## src/rtl/interleaver_agen_pkg.sv

```systemverilog
// Shared types and width helpers for the interleaver address generator.
//   state_e      : walk FSM states (IDLE, RUN)
//   calc_lpz     : bits of the row offset within one sweep, log2(P/Z)
//   calc_lp      : bits of one activation address, log2(P)
//   calc_cw      : bits of the walk cycle counter, log2(FO*P/Z)
//   calc_ncyc    : number of address sets in one complete walk
package interleaver_agen_pkg;

  typedef enum logic {
    IDLE = 1'b0,
    RUN  = 1'b1
  } state_e;

  function automatic int calc_lpz(input int p, input int z);
    return $clog2(p / z);
  endfunction

  function automatic int calc_lp(input int p);
    return $clog2(p);
  endfunction

  function automatic int calc_cw(input int fo, input int p, input int z);
    return $clog2(fo * p / z);
  endfunction

  function automatic int calc_ncyc(input int fo, input int p, input int z);
    return fo * p / z;
  endfunction

endpackage

```

## src/rtl/interleaver_agen_if.sv

```systemverilog
// Stream bundle between the junction controller, the address generator and
// the activation memory read ports.
//   ld_*      : seed-row load handshake (one sweep row of Z seeds per beat)
//   start/dir/abort/busy/done/seeded : walk control and status
//   out_*     : address-set stream toward the activation memory
// master = controller/consumer side, slave = address generator.
interface interleaver_agen_if #(
  parameter int FO = 2,
  parameter int P  = 32,
  parameter int Z  = 8
);
  import interleaver_agen_pkg::*;

  localparam int LPZ = calc_lpz(P, Z);
  localparam int LP  = calc_lp(P);
  localparam int CW  = calc_cw(FO, P, Z);

  logic              ld_valid;
  logic              ld_ready;
  logic [LPZ*Z-1:0]  ld_data;
  logic              seeded;
  logic              start;
  logic              dir;
  logic              abort;
  logic              busy;
  logic              out_valid;
  logic              out_ready;
  logic [LP*Z-1:0]   out_index;
  logic [CW-1:0]     out_cycle;
  logic              out_last;
  logic              done;

  modport master (
    output ld_valid, ld_data, start, dir, abort, out_ready,
    input  ld_ready, seeded, busy, out_valid, out_index, out_cycle, out_last, done
  );

  modport slave (
    input  ld_valid, ld_data, start, dir, abort, out_ready,
    output ld_ready, seeded, busy, out_valid, out_index, out_cycle, out_last, done
  );

endinterface

```

## src/rtl/interleaver_agen_lane.sv

```systemverilog
// One address lane: rotates a seed by the row offset inside its sweep and
// places the result in lane IDX's stripe of the activation memory.
//   seed    : seed for this lane in the active sweep (LPZ bits)
//   row_off : row offset within the sweep (LPZ bits)
//   addr    : ((seed + row_off) mod P/Z) * Z + IDX  (LP bits)
module interleaver_agen_lane #(
  parameter int LPZ = 2,
  parameter int LP  = 5,
  parameter int Z   = 8,
  parameter int IDX = 0
) (
  input  logic [LPZ-1:0] seed,
  input  logic [LPZ-1:0] row_off,
  output logic [LP-1:0]  addr
);

  localparam logic [LP-1:0] Z_W   = LP'(Z);
  localparam logic [LP-1:0] IDX_W = LP'(IDX);

  logic [LPZ-1:0] rot;

  // The LPZ-bit sum wraps naturally, giving the mod P/Z rotation.
  assign rot  = seed + row_off;
  assign addr = LP'(rot) * Z_W + IDX_W;

endmodule

```

## src/rtl/interleaver_agen.sv

```systemverilog
// Seed-programmable interleaver address generator for one junction.
//   clk   : clock
//   reset : asynchronous, active-high; clears seeds as well as walk state
//   bus   : interleaver_agen_if.slave (seed load, walk control, address stream)
// Seeds are loaded row by row while idle; a start pulse then walks all
// FO*P/Z cycles forward or backward, emitting Z addresses per cycle through a
// registered valid/ready output stage.
module interleaver_agen
  import interleaver_agen_pkg::*;
#(
  parameter int FO = 2,
  parameter int P  = 32,
  parameter int Z  = 8
) (
  input  logic                clk,
  input  logic                reset,
  interleaver_agen_if.slave   bus
);

  localparam int LPZ  = calc_lpz(P, Z);
  localparam int LP   = calc_lp(P);
  localparam int CW   = calc_cw(FO, P, Z);
  localparam int NCYC = calc_ncyc(FO, P, Z);
  localparam int PW   = (FO > 1) ? $clog2(FO) : 1;

  localparam logic [CW-1:0] CNT_LAST = CW'(NCYC - 1);
  localparam logic [PW-1:0] PTR_LAST = PW'(FO - 1);

  state_e            state_q, state_d;
  logic [LPZ*Z-1:0]  seed_q [FO];
  logic [LPZ*Z-1:0]  seed_d [FO];
  logic [PW-1:0]     ld_ptr_q, ld_ptr_d;
  logic              seeded_q, seeded_d;
  logic              dir_q, dir_d;
  logic              out_valid_q, out_valid_d;
  logic              out_last_q, out_last_d;
  logic              done_q, done_d;
  logic [CW-1:0]     out_cycle_q, out_cycle_d;
  logic [LP*Z-1:0]   out_index_q, out_index_d;

  logic              load_out;
  logic [CW-1:0]     next_cnt;
  logic [LPZ*Z-1:0]  row_sel;
  logic [LPZ-1:0]    row_off;
  logic [LP*Z-1:0]   lane_addr;

  // The output register itself holds the current cycle, so the next cycle is
  // derived from out_cycle_q rather than a separate counter.
  always_comb begin
    load_out = 1'b0;
    next_cnt = out_cycle_q;
    if (state_q == IDLE) begin
      if (bus.start && seeded_q) begin
        load_out = 1'b1;
        next_cnt = bus.dir ? CNT_LAST : '0;
      end
    end else if (out_valid_q && bus.out_ready && !out_last_q) begin
      load_out = 1'b1;
      next_cnt = dir_q ? (out_cycle_q - CW'(1)) : (out_cycle_q + CW'(1));
    end
  end

  assign row_off = next_cnt[LPZ-1:0];

  generate
    if (FO > 1) begin : g_sweep_sel
      assign row_sel = seed_q[next_cnt[CW-1:LPZ]];
    end else begin : g_single_sweep
      assign row_sel = seed_q[0];
    end
  endgenerate

  for (genvar i = 0; i < Z; i++) begin : g_lane
    interleaver_agen_lane #(
      .LPZ (LPZ),
      .LP  (LP),
      .Z   (Z),
      .IDX (i)
    ) u_lane (
      .seed    (row_sel[i*LPZ +: LPZ]),
      .row_off (row_off),
      .addr    (lane_addr[i*LP +: LP])
    );
  end

  // Abort is applied last so it overrides start, advance and the done pulse.
  always_comb begin
    state_d     = state_q;
    seed_d      = seed_q;
    ld_ptr_d    = ld_ptr_q;
    seeded_d    = seeded_q;
    dir_d       = dir_q;
    out_valid_d = out_valid_q;
    out_last_d  = out_last_q;
    done_d      = 1'b0;
    out_cycle_d = out_cycle_q;
    out_index_d = out_index_q;

    if (state_q == IDLE && bus.ld_valid) begin
      seed_d[ld_ptr_q] = bus.ld_data;
      if (ld_ptr_q == PTR_LAST) begin
        seeded_d = 1'b1;
        ld_ptr_d = '0;
      end else begin
        ld_ptr_d = ld_ptr_q + PW'(1);
      end
    end

    if (state_q == IDLE && bus.start && seeded_q) begin
      state_d = RUN;
      dir_d   = bus.dir;
    end

    if (state_q == RUN && out_valid_q && bus.out_ready && out_last_q) begin
      state_d     = IDLE;
      out_valid_d = 1'b0;
      out_last_d  = 1'b0;
      done_d      = 1'b1;
    end

    if (load_out) begin
      out_valid_d = 1'b1;
      out_cycle_d = next_cnt;
      out_index_d = lane_addr;
      out_last_d  = dir_d ? (next_cnt == '0) : (next_cnt == CNT_LAST);
    end

    if (bus.abort) begin
      state_d     = IDLE;
      out_valid_d = 1'b0;
      out_last_d  = 1'b0;
      done_d      = 1'b0;
    end
  end

  always_ff @(posedge clk or posedge reset) begin
    if (reset) begin
      state_q     <= IDLE;
      seed_q      <= '{default: '0};
      ld_ptr_q    <= '0;
      seeded_q    <= 1'b0;
      dir_q       <= 1'b0;
      out_valid_q <= 1'b0;
      out_last_q  <= 1'b0;
      done_q      <= 1'b0;
      out_cycle_q <= '0;
      out_index_q <= '0;
    end else begin
      state_q     <= state_d;
      seed_q      <= seed_d;
      ld_ptr_q    <= ld_ptr_d;
      seeded_q    <= seeded_d;
      dir_q       <= dir_d;
      out_valid_q <= out_valid_d;
      out_last_q  <= out_last_d;
      done_q      <= done_d;
      out_cycle_q <= out_cycle_d;
      out_index_q <= out_index_d;
    end
  end

  assign bus.ld_ready  = (state_q == IDLE);
  assign bus.busy      = (state_q == RUN);
  assign bus.seeded    = seeded_q;
  assign bus.out_valid = out_valid_q;
  assign bus.out_last  = out_last_q;
  assign bus.out_cycle = out_cycle_q;
  assign bus.out_index = out_index_q;
  assign bus.done      = done_q;

endmodule

```

## src/flat_wrapper.sv

```systemverilog
// flat-port wrapper written by rule: the top's interface ports become plain ports
module interleaver_agen_flat import interleaver_agen_pkg::*;
#(
  parameter int FO = 2,
  parameter int P  = 32,
  parameter int Z  = 8
)
  (clk, reset, bus_ld_valid, bus_ld_data, bus_start, bus_dir, bus_abort, bus_out_ready, bus_ld_ready, bus_seeded, bus_busy, bus_out_valid, bus_out_index, bus_out_cycle, bus_out_last, bus_done);
  interleaver_agen_if #(.FO(FO), .P(P), .Z(Z)) bus_i ();
  input  logic clk;
  input  logic reset;
  input wire logic [$bits(bus_i.ld_valid)-1:0] bus_ld_valid;
  input wire logic [$bits(bus_i.ld_data)-1:0] bus_ld_data;
  input wire logic [$bits(bus_i.start)-1:0] bus_start;
  input wire logic [$bits(bus_i.dir)-1:0] bus_dir;
  input wire logic [$bits(bus_i.abort)-1:0] bus_abort;
  input wire logic [$bits(bus_i.out_ready)-1:0] bus_out_ready;
  output wire logic [$bits(bus_i.ld_ready)-1:0] bus_ld_ready;
  output wire logic [$bits(bus_i.seeded)-1:0] bus_seeded;
  output wire logic [$bits(bus_i.busy)-1:0] bus_busy;
  output wire logic [$bits(bus_i.out_valid)-1:0] bus_out_valid;
  output wire logic [$bits(bus_i.out_index)-1:0] bus_out_index;
  output wire logic [$bits(bus_i.out_cycle)-1:0] bus_out_cycle;
  output wire logic [$bits(bus_i.out_last)-1:0] bus_out_last;
  output wire logic [$bits(bus_i.done)-1:0] bus_done;
  assign bus_i.ld_valid = bus_ld_valid;
  assign bus_i.ld_data = bus_ld_data;
  assign bus_i.start = bus_start;
  assign bus_i.dir = bus_dir;
  assign bus_i.abort = bus_abort;
  assign bus_i.out_ready = bus_out_ready;
  assign bus_ld_ready = bus_i.ld_ready;
  assign bus_seeded = bus_i.seeded;
  assign bus_busy = bus_i.busy;
  assign bus_out_valid = bus_i.out_valid;
  assign bus_out_index = bus_i.out_index;
  assign bus_out_cycle = bus_i.out_cycle;
  assign bus_out_last = bus_i.out_last;
  assign bus_done = bus_i.done;
  interleaver_agen #(.FO(FO), .P(P), .Z(Z)) u_core (.clk(clk), .reset(reset), .bus(bus_i));
endmodule
```

## config.mk

```make
export PLATFORM = ihp-sg13g2
export DESIGN_NAME = interleaver_agen_flat
export DESIGN_NICKNAME = d
export VERILOG_FILES = /design/src/rtl/interleaver_agen_pkg.sv /design/src/rtl/interleaver_agen_if.sv /design/src/rtl/interleaver_agen_lane.sv /design/src/rtl/interleaver_agen.sv /design/src/flat_wrapper.sv
export SDC_FILE = /design/constraint.sdc
export NUM_CORES = 1
export LEC_CHECK = 0
export BUFFER_PORTS_ARGS = -buffer_cell sg13g2_buf_1
export CAP_MARGIN = 25
export CORE_MARGIN = 20
export CORE_UTILIZATION = 52
export DETAILED_ROUTE_END_ITERATION = 7
export GPL_TIMING_DRIVEN = 0
export PLACE_DENSITY = 0.79
export SLEW_MARGIN = 20
export SYNTH_ARGS = -nofsm -noshare
export SYNTH_HDL_FRONTEND = slang
export SYNTH_SLANG_ARGS = --single-unit
```

## constraint.sdc

```tcl
create_clock -name clk -period 1.9 [get_ports clk]
set_clock_uncertainty 0.2 [all_clocks]
set_input_delay 0.38 -clock clk [delete_from_list [all_inputs] [get_ports clk]]
set_output_delay 0.38 -clock clk [all_outputs]
set_load 0.05 [all_outputs]
```

==> results.sh, run 1 <==
export IMPL_drc=0
export IMPL_peakVddDrop_mv=7.192
export IMPL_clkPwrFrac_pct=15.9
export IMPL_path_max_fanout=8
export IMPL_grt_max_degree=17
export IMPL_cts_max_level=4
export IMPL_fmax_mhz=539.0
export IMPL_drt_wl_total_microns=14540
export IMPL_drv_cap=0
export IMPL_worstMarginPinSlew_ps=292.0
export IMPL_critPathMostFrequentCell="buf_8"
export IMPL_period_minus_slack_ps=1855
export IMPL_cts_root_buf="buf_4"
export IMPL_netlist_area_sq_um=6911
export IMPL_required_ps=1910
export IMPL_final_max_slew_viol_count=0
export IMPL_worst_path_buf_inv=6
export IMPL_wl_per_cell_microns=26.15
export IMPL_slew_headroom_pct=88.35
export IMPL_path_class="reg -> reg"
export IMPL_clkSlewWorstSetupHoldPaths_ps=30
export IMPL_numCtsBuffers=17
export IMPL_hold_violations=0
export IMPL_dr_pass1_iters=4
export IMPL_yosys_area_top_type_share_pct=41.82
export IMPL_crit_path_top_delay_cell="mux2_1"
export IMPL_grt_overflow_total=0
export IMPL_antenna_left=0
export IMPL_hp_start="bus_abort"
export IMPL_intPower_mw=4.310
export IMPL_antenna_found_initial=0
export IMPL_p_leak_nw=318.7
export IMPL_core_area_sq_um=12580
export IMPL_nNetsFinal=576
export IMPL_syn2layout_area_growth_pct=24.18
export IMPL_fp_row_count=29
export IMPL_fillCellCount=583
export IMPL_start_kind="flop"
export IMPL_drv_fanout=1
export IMPL_ios=72
export IMPL_synth_avg_cell_area_sq_um=17.15
export IMPL_min_path_type="in -> reg"
export IMPL_yosysUniqueCellTypes=35
export IMPL_grt_pass1_wl_microns=22400
export IMPL_stdcell_count=556
export IMPL_dp_cells=507
export IMPL_yosys_cell_count_top_type="dfrbpq_1"
export IMPL_setup_viol=0
export IMPL_grt_total_usage_pct=8.324
export IMPL_violations="max-fanout violations"
export IMPL_path_cells="and2_1 > buf_2 > mux2_1 > buf_8 > nor2_2 > buf_8 > buf_8 > and2_2 > buf_8 > buf_1 > mux2_1 > xnor2_1 > a21oi_1"
export IMPL_switching_power_mw=1.890
export IMPL_p_per_area_nw_per_um2=722.5
export IMPL_power_total_mw=6.201
export IMPL_via_count=3334
export IMPL_fin_ws_ps=44.78
export IMPL_diodes=0
export IMPL_synth_common_cells="59 x dfrbpq_1, 56 x mux2_1, 33 x buf_1, 30 x o21ai_1, 27 x nor2_1"
export IMPL_layout_drive_gt1_share_pct=15.29
export IMPL_viasPerCell=5.996
export IMPL_ys_ff_latch=59
export IMPL_cts_sinks=59
export IMPL_cp_arrival_ps=1860
export IMPL_synthCells=403
export IMPL_yosysSeqAreaShare_pct=41.82
export IMPL_min_period_over_period_pct=97.64
export IMPL_synth_top_area_cell="dfrbpq_1"
export IMPL_drtIter0Drc=307
export IMPL_clkLatencyLatePin_ps=330
export IMPL_dp_hpwl_microns=11210
export IMPL_place_ws_ps=-587.4
export IMPL_rsz0062_at_grt="yes"
export IMPL_cp_startpoint="u_core.bus.seeded"
export IMPL_synth_top_cells_by_area="dfrbpq_1 42%, mux2_1 15%, o21ai_1 3.9%"
export IMPL_io_buffers=59
export IMPL_cp_end_kind="flop"
export IMPL_worst_r2r_startpoint="u_core.bus.seeded"
export IMPL_initial_core_util_pct=54.96
export IMPL_grt_pass1_vias=3354
export IMPL_tapcell_inserted=0
export IMPL_cpPeakStageDelay_ps=200
export IMPL_die_h_microns=155.3
export IMPL_die_area_sq_um=24110
export IMPL_cts_buffer_depth=2
export IMPL_p_seq_share_pct=43.5
export IMPL_cp_top_family="buffers and inverters"
export IMPL_swShare_pct=30.49
export IMPL_synth_flop_cell="dfrbpq_1"
export IMPL_tritoncts="built"
export IMPL_status="finished, violations left"
export IMPL_gp_congestion=0.5308
export IMPL_hold_slack_ps=11.40
export IMPL_yosysWarnings=1
export IMPL_dieWidth_microns=155.3
export IMPL_p_comb_share_pct=40.6
==> path summary, 6_finish.rpt <==
check                                      endpoint  slack [ps]  depth (start not counted)
hold reg to reg             u_core.bus.out_index[4]          80                          2
setup / recovery           u_core.bus.out_index[18]          40                         13
setup reg to reg           u_core.bus.out_index[18]          40                         13
min in group asynchronous         u_core.seed_q[26]         190                          3
hold / removal                      u_core.bus.done          10                          2
max in group asynchronous         u_core.seed_q[20]         750                          5
==> routing by layer <==
layer | up-vias | wire [microns] | global-route usage (%)
Metal1 | 1711 | - | -
Metal2 | 1533 | 7801 | 21.79
Metal3 | 88 | 6309 | 12.63
Metal4 | 2 | 420 | 0
Metal5 | - | 5 | 0
==> per-stage QoR <==
step / area (sq um) / util [%] / TNS, ps
2_1_floorplan: 6991 / - / 0
3_3_place_gp: 7419 / 59.00 / -18500
3_5_place_dp: 7666 / 60.96 / -11670
4_1_cts: 8319 / 66.15 / 0
5_1_grt: 8582 / 68.24 / -134.9
6_report: 8582 / 68.24 / 0
==> power groups by stage <==
stage | combinational (mW) | clock, mW | sequential [mW]
floorplan | 1.54 | 0 | 2.92
global placement | 2.20 | 0 | 2.68
detailed placement | 2.30 | 0 | 2.71
CTS | 2.41 | 1.00 | 2.69
global route | 2.70 | 1.05 | 2.74
finish | 2.52 | 0.988 | 2.70
==> placed cells by master, fill, tap and decap left out, drive strengths merged <==
cell type | netlist | routed
mux2 | 59 | 59
dfrbpq | 59 | 59
inv | 7 | 12
xor2 | 8 | 8
nor3 | 1 | 1
a22oi | 6 | 6
nor2b | 9 | 9
nand3 | 16 | 16
dlygate4sd3 | 0 | 1
nand3b | 6 | 6
or4 | 2 | 2
nand2 | 25 | 25
nand2b | 10 | 10
and2 | 11 | 11
or2 | 3 | 3
o21ai | 30 | 30
and4 | 2 | 2
or3 | 1 | 1
nand4 | 14 | 14
a21oi | 13 | 13
nor2 | 29 | 29
xnor2 | 16 | 16
buf | 56 | 192
a21o | 11 | 11
and3 | 5 | 5
tielo | 1 | 12
a221oi | 3 | 3
==> final cells by class <==
class / instances / area (sq um) / area share, %
Sequential cell: 59 / 2903 / 33.83
Inverter: 7 / 38.10 / 0.4440
Multi-Input combinational cell: 280 / 3304 / 38.50
Timing Repair Buffer: 123 / 1161 / 13.53
Clock buffer: 17 / 391.9 / 4.567
Buffer: 53 / 669.5 / 7.801
Clock inverter: 5 / 27.22 / 0.3171
Tie cell: 12 / 87.09 / 1.015
==> logic make-up after synthesis <==
group,count (synthesis),synth area share [%]
and+or+nand+nor,134,17.72
xor gates and xnor gates,24,5.041
DFF,59,41.82
other,1,0.1050
buffers and inverters,63,10.42
muxes,59,15.57
AOI/OAI and AO/OA,63,9.317
==> registers in the layout, summed over array words and instances (netlist names) <==
register / count
u_core.bus.out_valid: 1
u_core.dir_q: 1
u_core.bus.busy: 1
u_core.bus.done: 1
u_core.bus.out_cycle: 3
u_core.ld_ptr_q: 1
u_core.bus.out_index: 17
u_core.bus.seeded: 1
u_core.bus.out_last: 1
u_core.seed_q: 32
==> worst register-to-register path, stage by stage, from the launching register on <==
cell and delay (ps):
dfrbpq_2 190, and2_1 80, buf_2 100, mux2_1 190, buf_8 90, nor2_2 60
buf_8 80, buf_8 70, and2_2 110, buf_8 80, buf_1 100, mux2_1 200
xnor2_1 100, a21oi_1 70
==> what timing repair did <==
action,CTS,global route
setup buffers,15,17
setup endpoints to repair,36,33
hold buffers,0,1
pin swaps,7,19
hold endpoints to repair,0,1
gates resized for setup,36,27
Power figures use the tool's default switching activity.
==> run 2, diff against run 1 <==
--- a/config.mk
+++ b/config.mk
@@ -11,7 +11,7 @@
 export CORE_UTILIZATION = 52
 export DETAILED_ROUTE_END_ITERATION = 7
 export GPL_TIMING_DRIVEN = 0
-export PLACE_DENSITY = 0.79
+export PLACE_DENSITY_LB_ADDON = 0.1
 export SLEW_MARGIN = 20
 export SYNTH_ARGS = -nofsm -noshare
 export SYNTH_HDL_FRONTEND = slang
==> constraint.sdc (replaced) <==
create_clock -name clk -period 1.9 [get_ports clk]
set_clock_uncertainty 0.2 [all_clocks]
set_input_delay 0.19 -clock clk [delete_from_list [all_inputs] [get_ports clk]]
set_output_delay 0.19 -clock clk [all_outputs]
set_load 0.05 [all_outputs]
==> run 2 against run 1 <==
The run still ends with max-fanout violations unresolved. Non-clock buffer count is 10 higher. First-iteration DRC count is 3.9% lower. Register-to-register slack worse by 30 ps. Power is 0.86% higher. Worst hold slack better by 41 ps. Via count is 0.18% higher. Die area stayed put. Setup slack worse by 31 ps. Largest power group unchanged. Highest routed layer is now Metal4.
==> results.sh, run 2 (synthesis results as in run 1) <==
export IMPL_status="finished, violations left"
export IMPL_violations="max-fanout violations"
export IMPL_cpPeakStageDelay_ps=220
export IMPL_dp_hpwl_microns=11490
export IMPL_drt_metal2_wl_microns=7590
export IMPL_fmax_mhz=530.2
export IMPL_gp_congestion=0.5596
export IMPL_diodes=0
export IMPL_dr_pass1_iters=4
export IMPL_grt_total_usage_pct=8.902
export IMPL_cp_top_family="buffers and inverters"
export IMPL_clkLatencyLatePin_ps=340
export IMPL_tritoncts="built"
export IMPL_power_total_mw=6.254
export IMPL_r2r_end="u_core.bus.out_index[14]"
export IMPL_grt_pass1_wl_microns=23770
export IMPL_tapcell_inserted=0
export IMPL_drtIter0Drc=295
export IMPL_cp_end_kind="flop"
export IMPL_post_route_util_pct=70.45
export IMPL_die_h_microns=155.3
export IMPL_stdcell_count=566
export IMPL_core_area_sq_um=12580
export IMPL_ios=72
export IMPL_antenna_left=0
export IMPL_drc=0
export IMPL_p_leak_nw=306.6
export IMPL_final_common_cell="buf_1"
export IMPL_dr_wl_metal3_microns=7203
export IMPL_cp_endpoint="u_core.bus.out_index[14]"
export IMPL_drt_wl_total_microns=15370
export IMPL_dr_max_layer_used="Metal4"
export IMPL_drv_cap=0
export IMPL_nNetsFinal=586
export IMPL_cts_max_level=4
export IMPL_cts_root_buf="buf_4"
export IMPL_intPower_mw=4.321
export IMPL_start_kind="flop"
export IMPL_syn2layout_area_growth_pct=28.20
export IMPL_layout_drive_gt1_share_pct=15.37
export IMPL_worstMarginPinSlew_ps=314.2
export IMPL_numCtsBuffers=17
export IMPL_fp_row_count=29
export IMPL_p_comb_share_pct=40.5
export IMPL_via_count=3340
export IMPL_min_path_type="in -> reg"
export IMPL_fin_ws_ps=14.02
export IMPL_p_per_area_nw_per_um2=705.9
export IMPL_dp_cells=506
export IMPL_setup_viol=0
export IMPL_r2r_slack_ps=10
export IMPL_slew_headroom_pct=87.47
export IMPL_fillCellCount=570
export IMPL_worst_r2r_startpoint="u_core.bus.out_cycle[2]"
export IMPL_path_max_fanout=8
export IMPL_path_cells="buf_1 > buf_2 > nor2b_1 > mux2_1 > buf_1 > o21ai_1 > nand4_1 > xor2_1 > xnor2_1 > o21ai_1"
export IMPL_crit_path_top_delay_cell="dfrbpq_2"
export IMPL_io_buffers=59
export IMPL_mostFrequentLayoutCells="118 x buf_1, 56 x mux2_1, 52 x dfrbpq_1, 32 x buf_8, 30 x o21ai_1"
export IMPL_rsz0062_at_grt="yes"
export IMPL_multi_input_area_sq_um=3315
export IMPL_die_area_sq_um=24110
export IMPL_clkSlewWorstSetupHoldPaths_ps=40
export IMPL_worst_r2r_path_depth=10
export IMPL_dieWidth_microns=155.3
export IMPL_clkPwrFrac_pct=16.2
export IMPL_drv_fanout=1
export IMPL_metal4_length_microns=573
export IMPL_required_ps=1900
export IMPL_hold_violations=0
export IMPL_final_max_slew_viol_count=0
export IMPL_regMostFlops="u_core.seed_q"
export IMPL_wl_per_cell_microns=27.15
export IMPL_place_ws_ps=-407.5
export IMPL_grt_pass1_vias=3504
export IMPL_peakVddDrop_mv=9.933
export IMPL_path_class="reg -> reg"
export IMPL_p_seq_share_pct=43.2
export IMPL_cts_buffer_depth=2
export IMPL_swShare_pct=30.90
export IMPL_largest_reg_flops=32
export IMPL_grt_overflow_total=0
export IMPL_cts_sinks=59
export IMPL_cp_arrival_ps=1890
export IMPL_cp_startpoint="u_core.bus.out_cycle[2]"
export IMPL_viasPerCell=5.901
export IMPL_min_period_over_period_pct=99.26
export IMPL_switching_power_mw=1.932
export IMPL_initial_core_util_pct=54.96
export IMPL_antenna_found_initial=0
export IMPL_grt_max_degree=17
export IMPL_crit_cells=10
export IMPL_period_minus_slack_ps=1886
export IMPL_seqCellArea_sq_um=2903
export IMPL_worst_path_buf_inv=3
-- run 2: cell count changes in the layout (fill, tap and decap cells not counted), moves of 2 or more --
cell | previous run | this run
buf_8 | 30 | 32
buf_1 | 126 | 118
buf_2 | 17 | 15
dlygate4sd3_1 | 1 | 20
-- run 2: power by group through the flow --
stage               combinational [mW]  sequential (mW)  clock (mW)
finish                            2.53             2.70        1.02
global route                      2.72             2.75        1.08
CTS                               2.46             2.70        1.03
detailed placement                2.32             2.71           0
global placement                  2.22             2.69           0
floorplan                         1.54             2.92           0
-- run 2: worst min path at each step --
stage	startpoint	to	slack (ps)	cells after the start
global route	bus_start	u_core.bus.busy	60	4
finish	bus_start	u_core.bus.busy	50	4
global placement	u_core.bus.out_index[9]	u_core.bus.out_index[9]	70	2
detailed placement	u_core.bus.out_index[14]	u_core.bus.out_index[14]	70	2
CTS	bus_start	u_core.bus.out_valid	50	5
floorplan	bus_abort	u_core.bus.done	40	1
-- run 2: what timing repair did --
action	4_1_cts	5_1_grt
setup endpoints to repair	35	32
resized for setup	41	28
pin swaps	12	17
endpoints found under the hold margin	38	0
setup buffers	11	11
hold buffers	20	0
-- run 2: metal layers --
metal   track usage (%)  vias up
Metal1                -     1732
Metal2            22.25     1518
Metal3            14.31       90
Metal4                0        0
Metal5                0        -
-- run 2: final cells by class --
type                            count  share of cell area [%]
Tie cell                           12                  0.9830
Sequential cell                    59                   32.77
Multi-Input combinational cell    280                   37.42
Buffer                             52                   7.475
Inverter                            7                  0.4301
Clock buffer                       17                   4.424
Clock inverter                      5                  0.3072
Timing Repair Buffer              134                   16.20
-- run 2: worst register-to-register path, delay by kind of cell (launching register included) --
family / cells / stage delay [ps]
compound gates: 2 / 220
flops: 1 / 220
mux: 1 / 120
xor+xnor: 2 / 310
buf+inv: 3 / 380
simple gates: 2 / 310
-- run 2: per-stage QoR --
step	area, sq um	setup TNS (ps)	hold WS [ps]
after global routing	8860	-282.2	55.81
after detailed placement	7659	-9641	74.82
after global placement	7419	-8360	70.84
final	8860	0	52.34
after CTS	8642	0	54.98
after floorplan	6991	0	42.78
==> run 3, diff against run 2 <==
--- a/config.mk
+++ b/config.mk
@@ -5,10 +5,11 @@
 export SDC_FILE = /design/constraint.sdc
 export NUM_CORES = 1
 export LEC_CHECK = 0
+export ABC_AREA = 1
 export BUFFER_PORTS_ARGS = -buffer_cell sg13g2_buf_1
 export CAP_MARGIN = 25
 export CORE_MARGIN = 20
-export CORE_UTILIZATION = 52
+export CORE_UTILIZATION = 50
 export DETAILED_ROUTE_END_ITERATION = 7
 export GPL_TIMING_DRIVEN = 0
 export PLACE_DENSITY_LB_ADDON = 0.1
==> run 3 against run 2 <==
The flow finishes with violations (max-fanout violations, negative setup slack). Via count down 4.6%. Synthesized cell count up 0.25%. Global-route usage down 0.81 points. Sequential share of layout area up 6.1 points. Clock power about the same. First-iteration DRC count down 36%. Design area down 16%. Critical path type is now in -> reg. Critical endpoint is now u_core.bus.out_last. Largest power group unchanged.
==> results.sh, run 3 <==
export IMPL_antenna_left=0
export IMPL_netlist_area_sq_um=5688
export IMPL_setup_viol=1
export IMPL_clkLatencyLatePin_ps=330
export IMPL_viasPerCell=5.549
export IMPL_p_seq_share_pct=51.0
export IMPL_yosysUniqueCellTypes=24
export IMPL_synth_flop_cell="dfrbpq_1"
export IMPL_ys_ff_latch=59
export IMPL_p_per_area_nw_per_um2=675.9
export IMPL_hold_violations=0
export IMPL_cts_root_buf="buf_4"
export IMPL_fillCellCount=552
export IMPL_dp_hpwl_microns=9827
export IMPL_cts_max_level=4
export IMPL_place_area_sq_um=6414
export IMPL_mostFrequentLayoutCells="141 x buf_1, 96 x nand2_1, 58 x dfrbpq_1, 57 x nand3_1, 48 x inv_1"
export IMPL_post_route_util_pct=68.80
export IMPL_gp_congestion=0.5554
export IMPL_dieWidth_microns=146.7
export IMPL_cts_sinks=59
export IMPL_cts_buffer_depth=2
export IMPL_crit_cells=21
export IMPL_tapcell_inserted=0
export IMPL_p_comb_share_pct=29.3
export IMPL_die_area_sq_um=21510
export IMPL_crit_path_top_delay_cell="dlygate4sd3_1"
export IMPL_drv_cap=0
export IMPL_switching_power_mw=1.500
export IMPL_wl_per_cell_microns=22.25
export IMPL_path_cells="dlygate4sd3_1 > buf_1 > nand3_1 > buf_1 > buf_1 > buf_1 > buf_1 > buf_1 > buf_1 > buf_1 > buf_1 > buf_1 > buf_1 > buf_1 > buf_1 > buf_1 > buf_1 > buf_1 > buf_1 > nand3_1 > o21ai_1"
export IMPL_path_max_fanout=3
export IMPL_grt_pass1_vias=3176
export IMPL_antenna_found_initial=0
export IMPL_cp_arrival_ps=2010
export IMPL_critPathMostFrequentCell="buf_1"
export IMPL_drtIter0Drc=190
export IMPL_drt_metal2_wl_microns=6357
export IMPL_fmax_mhz=498.2
export IMPL_start_kind="input pin"
export IMPL_initial_core_util_pct=52.54
export IMPL_io_buffers=59
export IMPL_fp_row_count=27
export IMPL_peakVddDrop_mv=13.17
export IMPL_p_leak_nw=255.9
export IMPL_grt_overflow_total=0
export IMPL_numCtsBuffers=17
export IMPL_synth_common_cells="97 x nand2_1, 59 x dfrbpq_1, 57 x nand3_1, 46 x o21ai_1, 44 x inv_1"
export IMPL_worstMarginPinSlew_ps=242.9
export IMPL_yosys_area_top_type_share_pct=50.81
export IMPL_slew_headroom_pct=90.31
export IMPL_worst_r2r_startpoint="u_core.bus.busy"
export IMPL_worst_r2r_path_depth=20
export IMPL_tritoncts="built"
export IMPL_intPower_mw=3.534
export IMPL_drv_fanout=1
export IMPL_synth_avg_cell_area_sq_um=14.08
export IMPL_dr_wl_metal3_microns=5827
export IMPL_cp_startpoint="bus_start"
export IMPL_fin_ws_ps=-107.3
export IMPL_clkPwrFrac_pct=19.6
export IMPL_grt_total_usage_pct=8.096
export IMPL_status="finished, violations left"
export IMPL_final_common_cell="buf_1"
export IMPL_cp_end_kind="flop"
export IMPL_regMostFlops="u_core.seed_q"
export IMPL_via_count=3185
export IMPL_final_area_sq_um=7448
export IMPL_period_minus_slack_ps=2007
export IMPL_required_ps=1910
export IMPL_nNetsFinal=594
export IMPL_cp_top_family="buffers and inverters"
export IMPL_grt_pass1_wl_microns=19520
export IMPL_grt_max_degree=17
export IMPL_violations="max-fanout violations, negative setup slack"
export IMPL_ios=72
export IMPL_yosysSeqAreaShare_pct=50.81
export IMPL_synth_top_area_cell="dfrbpq_1"
export IMPL_dr_pass1_iters=4
export IMPL_synth_top_cells_by_area="dfrbpq_1 51%, nand2_1 12%, nand3_1 9.1%"
export IMPL_min_period_over_period_pct=105.6
export IMPL_cpPeakStageDelay_ps=370
export IMPL_synthCells=404
export IMPL_die_h_microns=146.7
export IMPL_final_max_slew_viol_count=0
export IMPL_yosysWarnings=1
export IMPL_path_class="in -> reg"
export IMPL_drt_wl_total_microns=12770
export IMPL_clkSlewWorstSetupHoldPaths_ps=30
export IMPL_core_area_sq_um=10830
export IMPL_drc=0
export IMPL_min_path_type="in -> async"
export IMPL_syn2layout_area_growth_pct=30.94
export IMPL_layout_drive_gt1_share_pct=6.620
export IMPL_swShare_pct=29.79
export IMPL_yosys_cell_count_top_type="nand2_1"
export IMPL_diodes=0
export IMPL_metal4_length_microns=585
export IMPL_largest_reg_flops=32
export IMPL_worst_path_buf_inv=18
run 3: cell count changes after synthesis, moves of 11 or more:
cell / change
inv_1: +37
nor2_1: -24
xnor2_1: -11
nand2_1: +72
nand3_1: +41
mux2_1: -56
nand4_1: -13
o21ai_1: +16
run 3: layout make-up:
cell class / count / area (sq um) / area share [%]
plain buffers: 41 / 312.1 / 4.190
clock buffers: 17 / 391.9 / 5.262
clock inverters: 5 / 27.22 / 0.3654
inverters: 45 / 248.6 / 3.337
multi-input cells: 258 / 2235 / 30.01
flip-flops and latches: 59 / 2892 / 38.83
tie cells: 12 / 87.09 / 1.169
repair buffers: 137 / 1254 / 16.83
run 3: worst reg2reg max path: cells and delay by family, from the launching register on:
| kind | cells | stage delay [ps] |
|---|---|---|
| and+or+nand+nor | 2 | 160 |
| buffers and inverters | 17 | 1210 |
| DFF | 1 | 190 |
| AOI/OAI and AO/OA | 1 | 50 |
run 3: cell families after synthesis:
group | share of synthesized area [%]
xor+xnor | 1.276
simple gates | 28.39
other cells | 0.1276
compound gates | 9.569
buf+inv | 9.825
flops | 50.81
run 3: repair_timing:
item,in CTS,in global routing
pin swaps,2,4
endpoints found under the hold margin,38,0
setup buffers,2,21
hold buffers,25,0
endpoints found under the setup margin,11,14
gates resized for setup,4,7
run 3: power groups by stage:
| stage | registers (mW) | clock network, mW | logic (mW) |
|---|---|---|---|
| after floorplan | 2.82 | 0 | 0.758 |
| after global placement | 2.57 | 0 | 1.32 |
| after detailed placement | 2.58 | 0 | 1.39 |
| after CTS | 2.57 | 1.01 | 1.45 |
| after global routing | 2.61 | 1.05 | 1.63 |
| final | 2.57 | 0.988 | 1.48 |
run 3: path summary, 6_finish.rpt:
| path | end | slack [ps] |
|---|---|---|
| min in group clk | u_core.seed_q[8] | 90 |
| max reg2reg | u_core.bus.out_last | -40 |
| min | u_core.seed_q[29] | 80 |
| max in group asynchronous | u_core.bus.out_index[3] | 1110 |
| min reg2reg | u_core.seed_q[8] | 90 |
| max | u_core.bus.out_last | -110 |
run 3: stage by stage:
| step | hold slack [ps] | setup WS (ps) | total power [mW] | instances | TNS, ps |
|---|---|---|---|---|---|
| 6_report | 82.97 | -107.3 | 5.034 | 574 | -107.3 |
| 5_1_grt | 77.36 | -212.0 | 5.300 | 574 | -238.7 |
| 4_1_cts | 60.26 | 38.54 | 5.025 | 553 | 0 |
| 3_5_place_dp | 79.50 | -235.5 | 3.980 | 504 | -1532 |
| 3_3_place_gp | 77.46 | -164.4 | 3.891 | 474 | -8559 |
| 2_1_floorplan | 42.78 | 108.6 | 3.581 | 415 | 0 |
run 3: routing by layer:
metal   vias to the layer above  track usage, %  share of wire, %
Metal2                     1443           19.62                50
Metal3                       93           13.26                46
Metal1                     1649               -                 -
Metal4                        0          0.2793               4.6
Metal5                        -               0                 0
